[config.mk]
export PLATFORM = ihp-sg13g2
export DESIGN_NAME = latch_input_conditioner
export DESIGN_NICKNAME = d
export VERILOG_FILES = /design/src/rtl/latch_input_conditioner.sv
export SDC_FILE = /design/constraint.sdc
export NUM_CORES = 1
export LEC_CHECK = 0
export BUFFER_PORTS_ARGS = -buffer_cell sg13g2_buf_4
export CAP_MARGIN = 20
export CORE_ASPECT_RATIO = 0.8
export CORE_MARGIN = 20
export CORE_UTILIZATION = 30
export CTS_CLUSTER_DIAMETER = 120
export DETAILED_ROUTE_END_ITERATION = 8
export PLACE_DENSITY_LB_ADDON = 0.3
export SLEW_MARGIN = 20
export SYNTH_ARGS = -nofsm -noshare
export SYNTH_HDL_FRONTEND = slang
export SYNTH_SLANG_ARGS = --single-unit
[constraint.sdc]
create_clock -name Clk -period 1.62 [get_ports Clk]
set_input_delay 0.324 -clock Clk [delete_from_list [all_inputs] [get_ports Clk]]
set_output_delay 0.324 -clock Clk [all_outputs]
set_load 0.005 [all_outputs]
[src/rtl/latch_input_conditioner.sv]
// Synchronizes and debounces the raw D/G switch levels for the gated
// D latch, with registered one-cycle rise/fall pulses per channel.
module debounce_stage #(
  parameter int DEBOUNCE_CYCLES = 8,
  parameter int CNT_W           = 20
) (
  input  logic clk,
  input  logic rst,
  input  logic raw,
  output logic lvl,
  output logic rise,
  output logic fall
);

  typedef enum logic {STABLE, COUNTING} state_t;

  localparam logic [CNT_W-1:0] LAST = CNT_W'(DEBOUNCE_CYCLES - 1);
  localparam logic [CNT_W-1:0] ONE  = CNT_W'(1);

  state_t           state, state_n;
  logic             s1, s2;
  logic [CNT_W-1:0] cnt, cnt_n;
  logic             lvl_n, rise_n, fall_n;

  always_ff @(posedge clk or posedge rst) begin
    if (rst) begin
      s1    <= 1'b0;
      s2    <= 1'b0;
      state <= STABLE;
      cnt   <= '0;
      lvl   <= 1'b0;
      rise  <= 1'b0;
      fall  <= 1'b0;
    end else begin
      s1    <= raw;
      s2    <= s1;
      state <= state_n;
      cnt   <= cnt_n;
      lvl   <= lvl_n;
      rise  <= rise_n;
      fall  <= fall_n;
    end
  end

  // A single differing sample suffices when DEBOUNCE_CYCLES is 1.
  always_comb begin
    state_n = state;
    cnt_n   = cnt;
    lvl_n   = lvl;
    rise_n  = 1'b0;
    fall_n  = 1'b0;
    unique case (state)
      STABLE: begin
        if (s2 != lvl) begin
          if (DEBOUNCE_CYCLES == 1) begin
            lvl_n  = s2;
            rise_n = s2;
            fall_n = ~s2;
          end else begin
            state_n = COUNTING;
            cnt_n   = ONE;
          end
        end
      end
      COUNTING: begin
        if (s2 == lvl) begin
          state_n = STABLE;
          cnt_n   = '0;
        end else if (cnt == LAST) begin
          state_n = STABLE;
          cnt_n   = '0;
          lvl_n   = s2;
          rise_n  = s2;
          fall_n  = ~s2;
        end else begin
          cnt_n = cnt + ONE;
        end
      end
      default: begin
        state_n = STABLE;
        cnt_n   = '0;
      end
    endcase
  end

endmodule

module latch_input_conditioner #(
  parameter int DEBOUNCE_CYCLES = 8,
  parameter int CNT_W           = 20
) (
  input  logic Clk,
  input  logic reset,
  input  logic d_raw,
  input  logic g_raw,
  output logic D,
  output logic G,
  output logic d_rise,
  output logic d_fall,
  output logic g_rise,
  output logic g_fall
);

  debounce_stage #(
    .DEBOUNCE_CYCLES(DEBOUNCE_CYCLES),
    .CNT_W          (CNT_W)
  ) u_d (
    .clk (Clk),
    .rst (reset),
    .raw (d_raw),
    .lvl (D),
    .rise(d_rise),
    .fall(d_fall)
  );

  debounce_stage #(
    .DEBOUNCE_CYCLES(DEBOUNCE_CYCLES),
    .CNT_W          (CNT_W)
  ) u_g (
    .clk (Clk),
    .rst (reset),
    .raw (g_raw),
    .lvl (G),
    .rise(g_rise),
    .fall(g_fall)
  );

endmodule

==> results of run 1 <==
[stage by stage]
| stage | hold slack [ns] | power, W | cell area (µm²) | cells |
|---|---|---|---|---|
| 2_1_floorplan | 0.1836 | 0.002233 | 5055 | 309 |
| 3_3_place_gp | 0.1844 | 0.002385 | 5320 | 335 |
| 3_5_place_dp | 0.1868 | 0.002389 | 5320 | 335 |
| 4_1_cts | 0.1955 | 0.003136 | 5554 | 348 |
| 5_1_grt | 0.1995 | 0.003253 | 5554 | 348 |
| 6_report | 0.1937 | 0.003117 | 5554 | 348 |
[synthesized netlist by cell type, types with 6 or more instances]
cell type	instances	share of area
dfrbpq_1	52	0.50
o21ai_1	33	0.059
inv_1	26	0.028
nand3_1	26	0.047
nor4_1	22	0.047
nand4_1	21	0.045
nand2_1	20	0.029
nor2_1	16	0.023
a21o_1	14	0.035
a21oi_1	14	0.025
and2_1	9	0.016
buf_1	8	0.011
and3_1	7	0.018
mux2_1	7	0.025
nor3_1	6	0.011
[power by group through the flow]
stage / sequential [W] / clock (W) / combinational [W]
6_report: 0.00193 / 0.000742 / 0.000447
5_1_grt: 0.00194 / 0.000811 / 0.000507
4_1_cts: 0.00193 / 0.000764 / 0.000445
3_5_place_dp: 0.00194 / 0 / 0.000445
3_3_place_gp: 0.00194 / 0 / 0.000443
2_1_floorplan: 0.00192 / 0 / 0.000310
[final timing paths]
| path | startpoint | to | slack (ns) | depth (start not counted) |
|---|---|---|---|---|
| worst max-delay path | u_d.cnt[17] | u_d.lvl | 0.26 | 4 |
| worst min-delay path | u_g.s1 | u_g.s2 | 0.19 | 0 |
| worst max register to register | u_d.cnt[17] | u_d.lvl | 0.26 | 4 |
| worst min register to register | u_g.s1 | u_g.s2 | 0.19 | 0 |
| max in group asynchronous | reset | u_g.s1 | 0.72 | 4 |
| min in group asynchronous | reset | u_d.state | 0.50 | 2 |
[cell families (layout without fill, tap and decap cells)]
kind of cell           after synthesis  in the layout
buffers and inverters               38             77
AND/OR/NAND/NOR                    141            141
AO/OA/AOI/OAI                       62             62
multiplexers                         7              7
XOR/XNOR                             9              9
flip-flops                          52             52
[cell type report]
type                    instances  area, µm²  area share
inverters                      26      141.5     0.02548
clock buffers                   9      212.3     0.03822
multi-input cells             219       2272      0.4090
clock inverters                 4      21.77    0.003920
repair buffers                 38      359.3     0.06468
flip-flops and latches         52       2547      0.4587
[routing by layer]
layer / vias up / part of all wire / global-route usage
Metal1: 1247 / - / -
Metal2: 1123 / 0.46 / 0.09613
Metal3: 40 / 0.53 / 0.07887
Metal5: - / 0 / 0
Metal4: 0 / 0.016 / 0
==> metrics, run 1 <==
Slew headroom=0.8533; hpwl dp=between 6000 and 7000 µm; Num CTS Buffers=9; final WL=8595 µm; Initial Utilization=0.3075; Reg power frac=0.619; Critical Path Sink Type=flip-flop; final hold vios=0; CP required=1.68 ns; worst-path cell chain=nor4_1, nand4_1, nor4_1, mux2_1; max cap viols=0; htree depth=3; CTS tree=done; post-CTS setup buffers=0; commonest non-fill, non-tap cell in the layout=dfrbpq_1; vias in the first global route=between 2k and 3k; CP top delay family=simple AND/OR/NAND/NOR gates; area grow syn2layout=9.871%; CTS clk-pin slew, worst paths=0.03 ns; mux share of post-synthesis cell area=0.02513; outcome=complete, no violations; Tapcell Cnt=0; residual overflow from global routing=0; Unique masters post-synth=24; root buf cell=buf_8; pin count of the biggest net entering global routing=9; number of port buffers=9; Sw Pwr=0.0006923 W; first-pass GRT wire length=14510 µm; placeable core area=16440 µm²; internal power=~0.0024 W; placer congestion estimate=0.4765; Compound-Gate Fraction of Synth Area=0.1217; pwr/cell area=561.2 nW/µm²; leading cell types in the layout, fill and taps excluded=dfrbpq_1 (52), o21ai_1 (33), inv_1 (30); WL Metal2=about 3900 µm; Worst Slack Setup Final=0.2574 ns; DRC viols=0; share of layout cells above drive strength 1=0.06609; # fillers=about 1.1k; clock power share=0.238; Primary FF master, synth=dfrbpq_1; vias post-DR=between 2k and 2.5k; largest registers in the final layout=u_d.cnt: 20 flops, u_g.cnt: 20 flops; Pins Over Slew Limit=0; Crit path arrival time=1.42 ns; switching part of the total=0.2221; Routed Metal3 length=4519 µm; first drt pass iteration count=4; HP Class=reg -> reg; row count=30; crit share post-route=0.8411; worst slew pin tran=approximately 0.37 ns; RSZ-0062 raised after global routing=no; drt via density=6.925; Most common cell on crit path=nor4_1; post-synthesis sequential area ratio=0.5040; antenna-violating nets left=0; WL/cell=about 25 µm; drt initial violations=about 110; Total GRT Usage=0.04334; Clock Skew=approximately 0.0028 ns; later-pin clock latency in the skew report=0.18 ns; count of final setup violators=0; Resize count post-CTS=0; Gate power share=0.143; Synth Cell Area=between 5000 and 6000 µm²; Max clock buf depth=2; FMAX=around 730 MHz; Worst Setup Start Kind=flip-flop; pre-CTS setup slack=0.2590 ns; max-fanout violation count=0; Synthesized Nets=approximately 310; Syn Inst Count=309; # IOs=10; setup total negative slack=0 ns; Synth Area per Inst=16.36 µm²; crit path time final=1.363 ns; crit-path max FO=6; die area=roughly 29000 µm²; Leak=approximately 700 nW; Crit-path slowest cell=nor4_1; XOR/XNOR Fraction of Synth Area=0.02584; FF+latch count, synth=between 50 and 60; crit path kind=reg -> reg; post-synthesis simple-gate area fraction=0.2767; Buf+Inv Stages, Crit Path=0; Die Wd=~190 µm; CP max stage delay=between 0.3 and 0.4 ns; die height=~160 µm; diode count=0; hold_buf cts=0; Clock Sinks=52; initial antenna violation count=0; Final Util=0.3379; Nets=350; DR WL Metal4=134 µm; largest family of logic cells by synthesized area=simple AND/OR/NAND/NOR gates; worst vdd ir=between 3 and 4 mV; synth warn=1
Note: power is estimated with default switching activity, not from simulation.
==> run 2: changes to the inputs <==
==> constraint.sdc (replaced) <==
create_clock -name Clk -period 1.2 [get_ports Clk]
set_input_delay 0.24 -clock Clk [delete_from_list [all_inputs] [get_ports Clk]]
set_output_delay 0.24 -clock Clk [all_outputs]
set_load 0.005 [all_outputs]
==> run 2 against run 1 <==
Against the previous run: global-route usage increased by 0.32 points; clock power increased by 34%; worst setup slack worse by 0.22 ns; clock skew about the same; largest cell class unchanged; largest power group unchanged.
==> metrics, run 2 (synthesis gave the netlist of run 1 again) <==
vias post-DR=2554 (was 2410); DR WL Metal4=100 µm (was 134 µm); Pins Over Slew Limit=0 (unchanged); DRC viols=0 (unchanged); crit share post-route=0.9711 (was 0.8411); diode count=0 (unchanged); Nets=411 (was 350); worst vdd ir=5.848 mV (was 3.427 mV); final WL=9499 µm (was 8595 µm); HP Class=in -> reg (was reg -> reg); Tapcell Cnt=0 (unchanged); hpwl dp=6958 µm (was 6296 µm); row count=30 (unchanged); placer congestion estimate=0.4818 (was 0.4765); FF-to-FF setup slack=0.03 ns (was 0.26 ns); CTS tree=done (unchanged); Pwr Total=0.004336 W (was 0.003117 W); crit-path max FO=4 (was 6); Clock Skew=0.002922 ns (was 0.002783 ns); vias in the first global route=2650 (was 2507); number of port buffers=9 (unchanged); final hold vios=0 (unchanged); die area=28900 µm² (unchanged); placed instance count=375 (was 335); RSZ-0062 raised after global routing=yes (was no); Die Wd=185.1 µm (unchanged); FMAX=858.1 MHz (was 733.9 MHz); worst slew pin tran=0.2234 ns (was 0.3678 ns); root buf cell=buf_8 (unchanged); residual overflow from global routing=0 (unchanged); placeable core area=16440 µm² (unchanged); initial antenna violation count=0 (unchanged); post-route insts no fill=409 (was 348); Total GRT Usage=0.04657 (was 0.04334); CTS clk-pin slew, worst paths=0.03 ns (about the same); WL/cell=23.22 µm (was 24.70 µm); pin count of the biggest net entering global routing=9 (unchanged); Leak=666.3 nW (was 701.3 nW); Initial Utilization=0.3075 (unchanged); antenna-violating nets left=0 (unchanged); crit path kind=reg -> reg (unchanged); Max clock buf depth=2 (unchanged); Routed Metal3 length=4768 µm (was 4519 µm); max cap viols=0 (unchanged); pwr/cell area=700.2 nW/µm² (was 561.2 nW/µm²); drt initial violations=113 (was 109); CP required=1.26 ns (was 1.68 ns); commonest non-fill, non-tap cell in the layout=buf_1 (was dfrbpq_1); later-pin clock latency in the skew report=0.18 ns (about the same); max-fanout violation count=0 (unchanged); drt via density=6.244 (was 6.925); first-pass GRT wire length=15780 µm (was 14510 µm); Slew headroom=0.9109 (was 0.8533); count of final setup violators=0 (unchanged); leading cell types in the layout, fill and taps excluded=buf_1 (64), dfrbpq_1 (43), o21ai_1 (33) (was dfrbpq_1 (52), o21ai_1 (33), inv_1 (30)); Critical Path Sink Type=flip-flop (unchanged); largest registers in the final layout=u_d.cnt: 20 flops, u_g.cnt: 20 flops (unchanged); # IOs=10 (unchanged); Crit path arrival time=1.23 ns (was 1.42 ns); share of layout cells above drive strength 1=0.1663 (was 0.06609); area grow syn2layout=22.51% (was 9.871%); first drt pass iteration count=4 (unchanged); Num CTS Buffers=9 (unchanged); Clock Sinks=52 (unchanged); die height=156.1 µm (unchanged); htree depth=3 (unchanged); outcome=complete, no violations (unchanged); setup total negative slack=0 ns (unchanged); Worst Setup Start Kind=flip-flop (unchanged); WL Metal2=4622 µm (was 3941 µm); crit path time final=1.165 ns (was 1.363 ns)
run 2: layer usage:
layer,global-route usage,part of all wire
Metal2,0.1051,0.49
Metal4,0,0.011
Metal5,0,0.00074
Metal3,0.08334,0.50
run 2: area by class of cell:
cell class	count	area, µm²
clock buffer	9	212.3
timing repair buffer	99	881.8
multi-input combinational	219	2370
clock inverter	4	21.77
fill	1063	10250
inverter	26	143.3
sequential	52	2564
run 2: where the power goes:
| part | total [W] | internal [W] | switching [W] |
|---|---|---|---|
| clock network | 0.000997 | 0.000562 | 0.000434 |
| logic | 0.000776 | 0.000291 | 0.000485 |
| registers | 0.00256 | 0.00250 | 0.0000593 |
| total | 0.00434 | 0.00336 | 0.000978 |
run 2: final timing paths:
path                       startpoint  endpoint  depth (start not counted)
max                        u_g.cnt[5]   u_g.lvl                          5
min in group asynchronous       reset    u_g.s1                          2
min reg2reg                    u_g.s1    u_g.s2                          0
min                             g_raw    u_g.s1                          1
max in group asynchronous       reset  u_d.fall                          4
max reg2reg                u_g.cnt[5]   u_g.lvl                          5
run 2: metrics by stage:
step | hold slack, ns | utilization | setup slack [ns] | area (µm²)
2_1_floorplan | 0.1836 | - | 0.04184 | 5057
3_3_place_gp | 0.1840 | 0.3437 | -0.01399 | 5650
3_5_place_dp | 0.1881 | 0.3437 | -0.03498 | 5650
4_1_cts | 0.1403 | 0.3630 | 0.004243 | 5968
5_1_grt | 0.1328 | 0.3767 | -0.01497 | 6193
6_report | 0.1514 | 0.3767 | 0.03464 | 6193
run 2: timing repair:
action	CTS	global route
hold buffers	0	0
pin swaps	4	14
setup buffers	8	13
gates resized for setup	3	28
setup endpoints to repair	4	31
run 2: worst max-delay path, stage by stage, from the launching register on:
cell and delay, ns:
dfrbpq_1 0.20, nor4_1 0.20, nand4_1 0.20, nor4_2 0.16, buf_2 0.14, mux2_1 0.15
==> run 3: changes to the inputs <==
--- a/config.mk
+++ b/config.mk
@@ -9,7 +9,7 @@
 export CAP_MARGIN = 20
 export CORE_ASPECT_RATIO = 0.8
 export CORE_MARGIN = 20
-export CORE_UTILIZATION = 30
+export CORE_UTILIZATION = 45
 export CTS_CLUSTER_DIAMETER = 120
 export DETAILED_ROUTE_END_ITERATION = 8
 export PLACE_DENSITY_LB_ADDON = 0.3
==> run 3 against run 2 <==
Against the previous run: global-route usage grew 1.2 points; cell count fell by 1.2%; design area fell by 2.5%; die area shrank 26%; core utilization up 19 points; critical endpoint is now u_d.lvl; highest routed layer is now Metal4.
==> metrics, run 3 (synthesis gave the netlist of run 1 again) <==
hold_buf cts=0 (unchanged); outcome=complete, no violations (unchanged); hold_sp=d_raw (was g_raw); multi-input logic area=2390 µm² (was 2370 µm²); Worst Setup Start Kind=flip-flop (unchanged); drt via density=6.426 (was 6.244); final WL=9241 µm (was 9499 µm); Crit path arrival time=1.25 ns (was 1.23 ns); CTS clk-pin slew, worst paths=0.05 ns (was 0.03 ns); # fillers=567 (was 1063); placed cell areas=5661 µm² (was 5650 µm²); placer congestion estimate=0.4836 (was 0.4818); commonest non-fill, non-tap cell in the layout=buf_1 (unchanged); Leak=323.7 nW (was 666.3 nW); Hold Path Depth=1 (unchanged); crit path kind=reg -> reg (unchanged); # IOs=10 (unchanged); final hold vios=0 (unchanged); Hold Crit Endpoint=u_d.s1 (was u_g.s1); first-pass GRT wire length=14700 µm (was 15780 µm); diode count=0 (unchanged); vias in the first global route=2557 (was 2650); FF-to-FF setup slack=0.07 ns (was 0.03 ns); Max clock buf depth=2 (unchanged); leading cell types in the layout, fill and taps excluded=buf_1 (67), dfrbpq_1 (46), o21ai_1 (33) (was buf_1 (64), dfrbpq_1 (43), o21ai_1 (33)); die area=21360 µm² (was 28900 µm²); later-pin clock latency in the skew report=0.23 ns (was 0.18 ns); antenna-violating nets left=0 (unchanged); worst r2r src=u_d.cnt[7] (was u_g.cnt[5]); Clock Skew=0.008907 ns (was 0.002922 ns); Total GRT Usage=0.05848 (was 0.04657); max cap viols=0 (unchanged); count of final setup violators=0 (unchanged); HP Class=in -> reg (unchanged); vias post-DR=2596 (was 2554); hpwl dp=6830 µm (was 6958 µm); WL/cell=22.87 µm (was 23.22 µm); share of layout cells above drive strength 1=0.1436 (was 0.1663); CP required=1.32 ns (was 1.26 ns); Pins Over Slew Limit=0 (unchanged); Tapcell Cnt=0 (unchanged); Reg area=2558 µm² (was 2564 µm²); die height=134.8 µm (was 156.1 µm); Critical Path Sink Type=flip-flop (unchanged); Pwr Total=0.003949 W (was 0.004336 W); row count=24 (was 30); worst vdd ir=6.536 mV (was 5.848 mV); DRC viols=0 (unchanged); number of port buffers=9 (unchanged); Worst R2R Path Depth=5 (unchanged); R2R Path End=u_d.lvl (was u_g.lvl); Nets=406 (was 411); crit-path max FO=4 (unchanged); Slew headroom=0.8968 (was 0.9109); largest registers in the final layout=u_d.cnt: 20 flops, u_g.cnt: 20 flops (unchanged); htree depth=3 (unchanged); CTS tree=done (unchanged); pwr/cell area=653.8 nW/µm² (was 700.2 nW/µm²); first drt pass iteration count=4 (unchanged); Die Wd=158.5 µm (was 185.1 µm); root buf cell=buf_4 (was buf_8); Clock Sinks=52 (unchanged); worst-path cell chain=nor4_2, nand4_1, nor4_2, buf_2, mux2_1 (was nor4_1, nand4_1, nor4_2, buf_2, mux2_1); max-fanout violation count=0 (unchanged); Initial Utilization=0.4719 (was 0.3075); post-route cell area=6040 µm² (was 6193 µm²); crit path time final=1.135 ns (was 1.165 ns); RSZ-0062 raised after global routing=yes (unchanged); FMAX=881.2 MHz (was 858.1 MHz); drt initial violations=154 (was 113); area grow syn2layout=19.49% (was 22.51%); crit share post-route=0.9457 (was 0.9711); Num CTS Buffers=9 (unchanged); CP max stage delay=0.21 ns (was 0.20 ns); Crit-path slowest cell=dfrbpq_2 (was dfrbpq_1); worst slew pin tran=0.2587 ns (was 0.2234 ns); initial antenna violation count=0 (unchanged); placeable core area=10710 µm² (was 16440 µm²); Most common cell on crit path=nor4_2; residual overflow from global routing=0 (unchanged); setup total negative slack=0 ns (unchanged); pin count of the biggest net entering global routing=9 (unchanged)
run 3: cell types whose count changed in the layout (fill, tap and decap cells not counted), sizes merged:
cell and delta:
buf -5
run 3: final cells by class:
cell class	count	area share
Clock buffer	9	0.02163
Timing Repair Buffer	94	0.1319
Multi-Input combinational cell	219	0.3956
Sequential cell	52	0.4235
Inverter	26	0.02373
Clock inverter	4	0.003605
run 3: layer usage:
layer / routed length (µm) / share of wire / vias up / global-route usage
Metal3: 4554 / 0.49 / 63 / 0.1032
Metal2: 4443 / 0.48 / 1182 / 0.1348
Metal1: - / - / 1351 / -
Metal5: 0 / 0 / - / 0
Metal4: 243 / 0.026 / 0 / 0
run 3: worst max-delay path by stage:
stage,start,to,slack (ns),depth (start not counted)
global route,u_d.cnt[10],u_d.cnt[17],-0.04,6
floorplan,u_g.cnt[0],u_g.cnt[18],0.04,5
finish,u_d.cnt[7],u_d.lvl,0.07,5
detailed placement,u_g.cnt[5],u_g.lvl,-0.04,5
global placement,u_g.cnt[5],u_g.lvl,-0.11,5
CTS,u_d.cnt[7],u_d.cnt[17],0.002,6
run 3: critical path, delay by kind of cell (launching register included):
family	cells	cell delay (ns)
mux	1	0.16
buf+inv	1	0.13
flops	1	0.21
simple gates	3	0.53
run 3: timing repair:
item	CTS	global route
setup buffers	1	9
endpoints found under the hold margin	0	0
setup endpoints to repair	5	28
pin swaps	2	10
gates resized for setup	4	25
run 3: power by group:
part	switching, W	total, W	internal (W)
logic	0.000473	0.000737	0.000264
registers	0.0000565	0.00255	0.00249
clock network	0.000376	0.000663	0.000287
total	0.000906	0.00395	0.00304
run 3: through the flow:
step	std cells	worst slack, ns	hold WS [ns]	util
5_1_grt	404	-0.04218	0.06835	0.5639
3_5_place_dp	381	-0.03861	0.1880	0.5285
3_3_place_gp	381	-0.1141	0.1849	0.5285
2_1_floorplan	309	0.04184	0.1836	-
6_report	404	0.06518	0.09470	0.5639
4_1_cts	395	0.002184	0.08472	0.5467
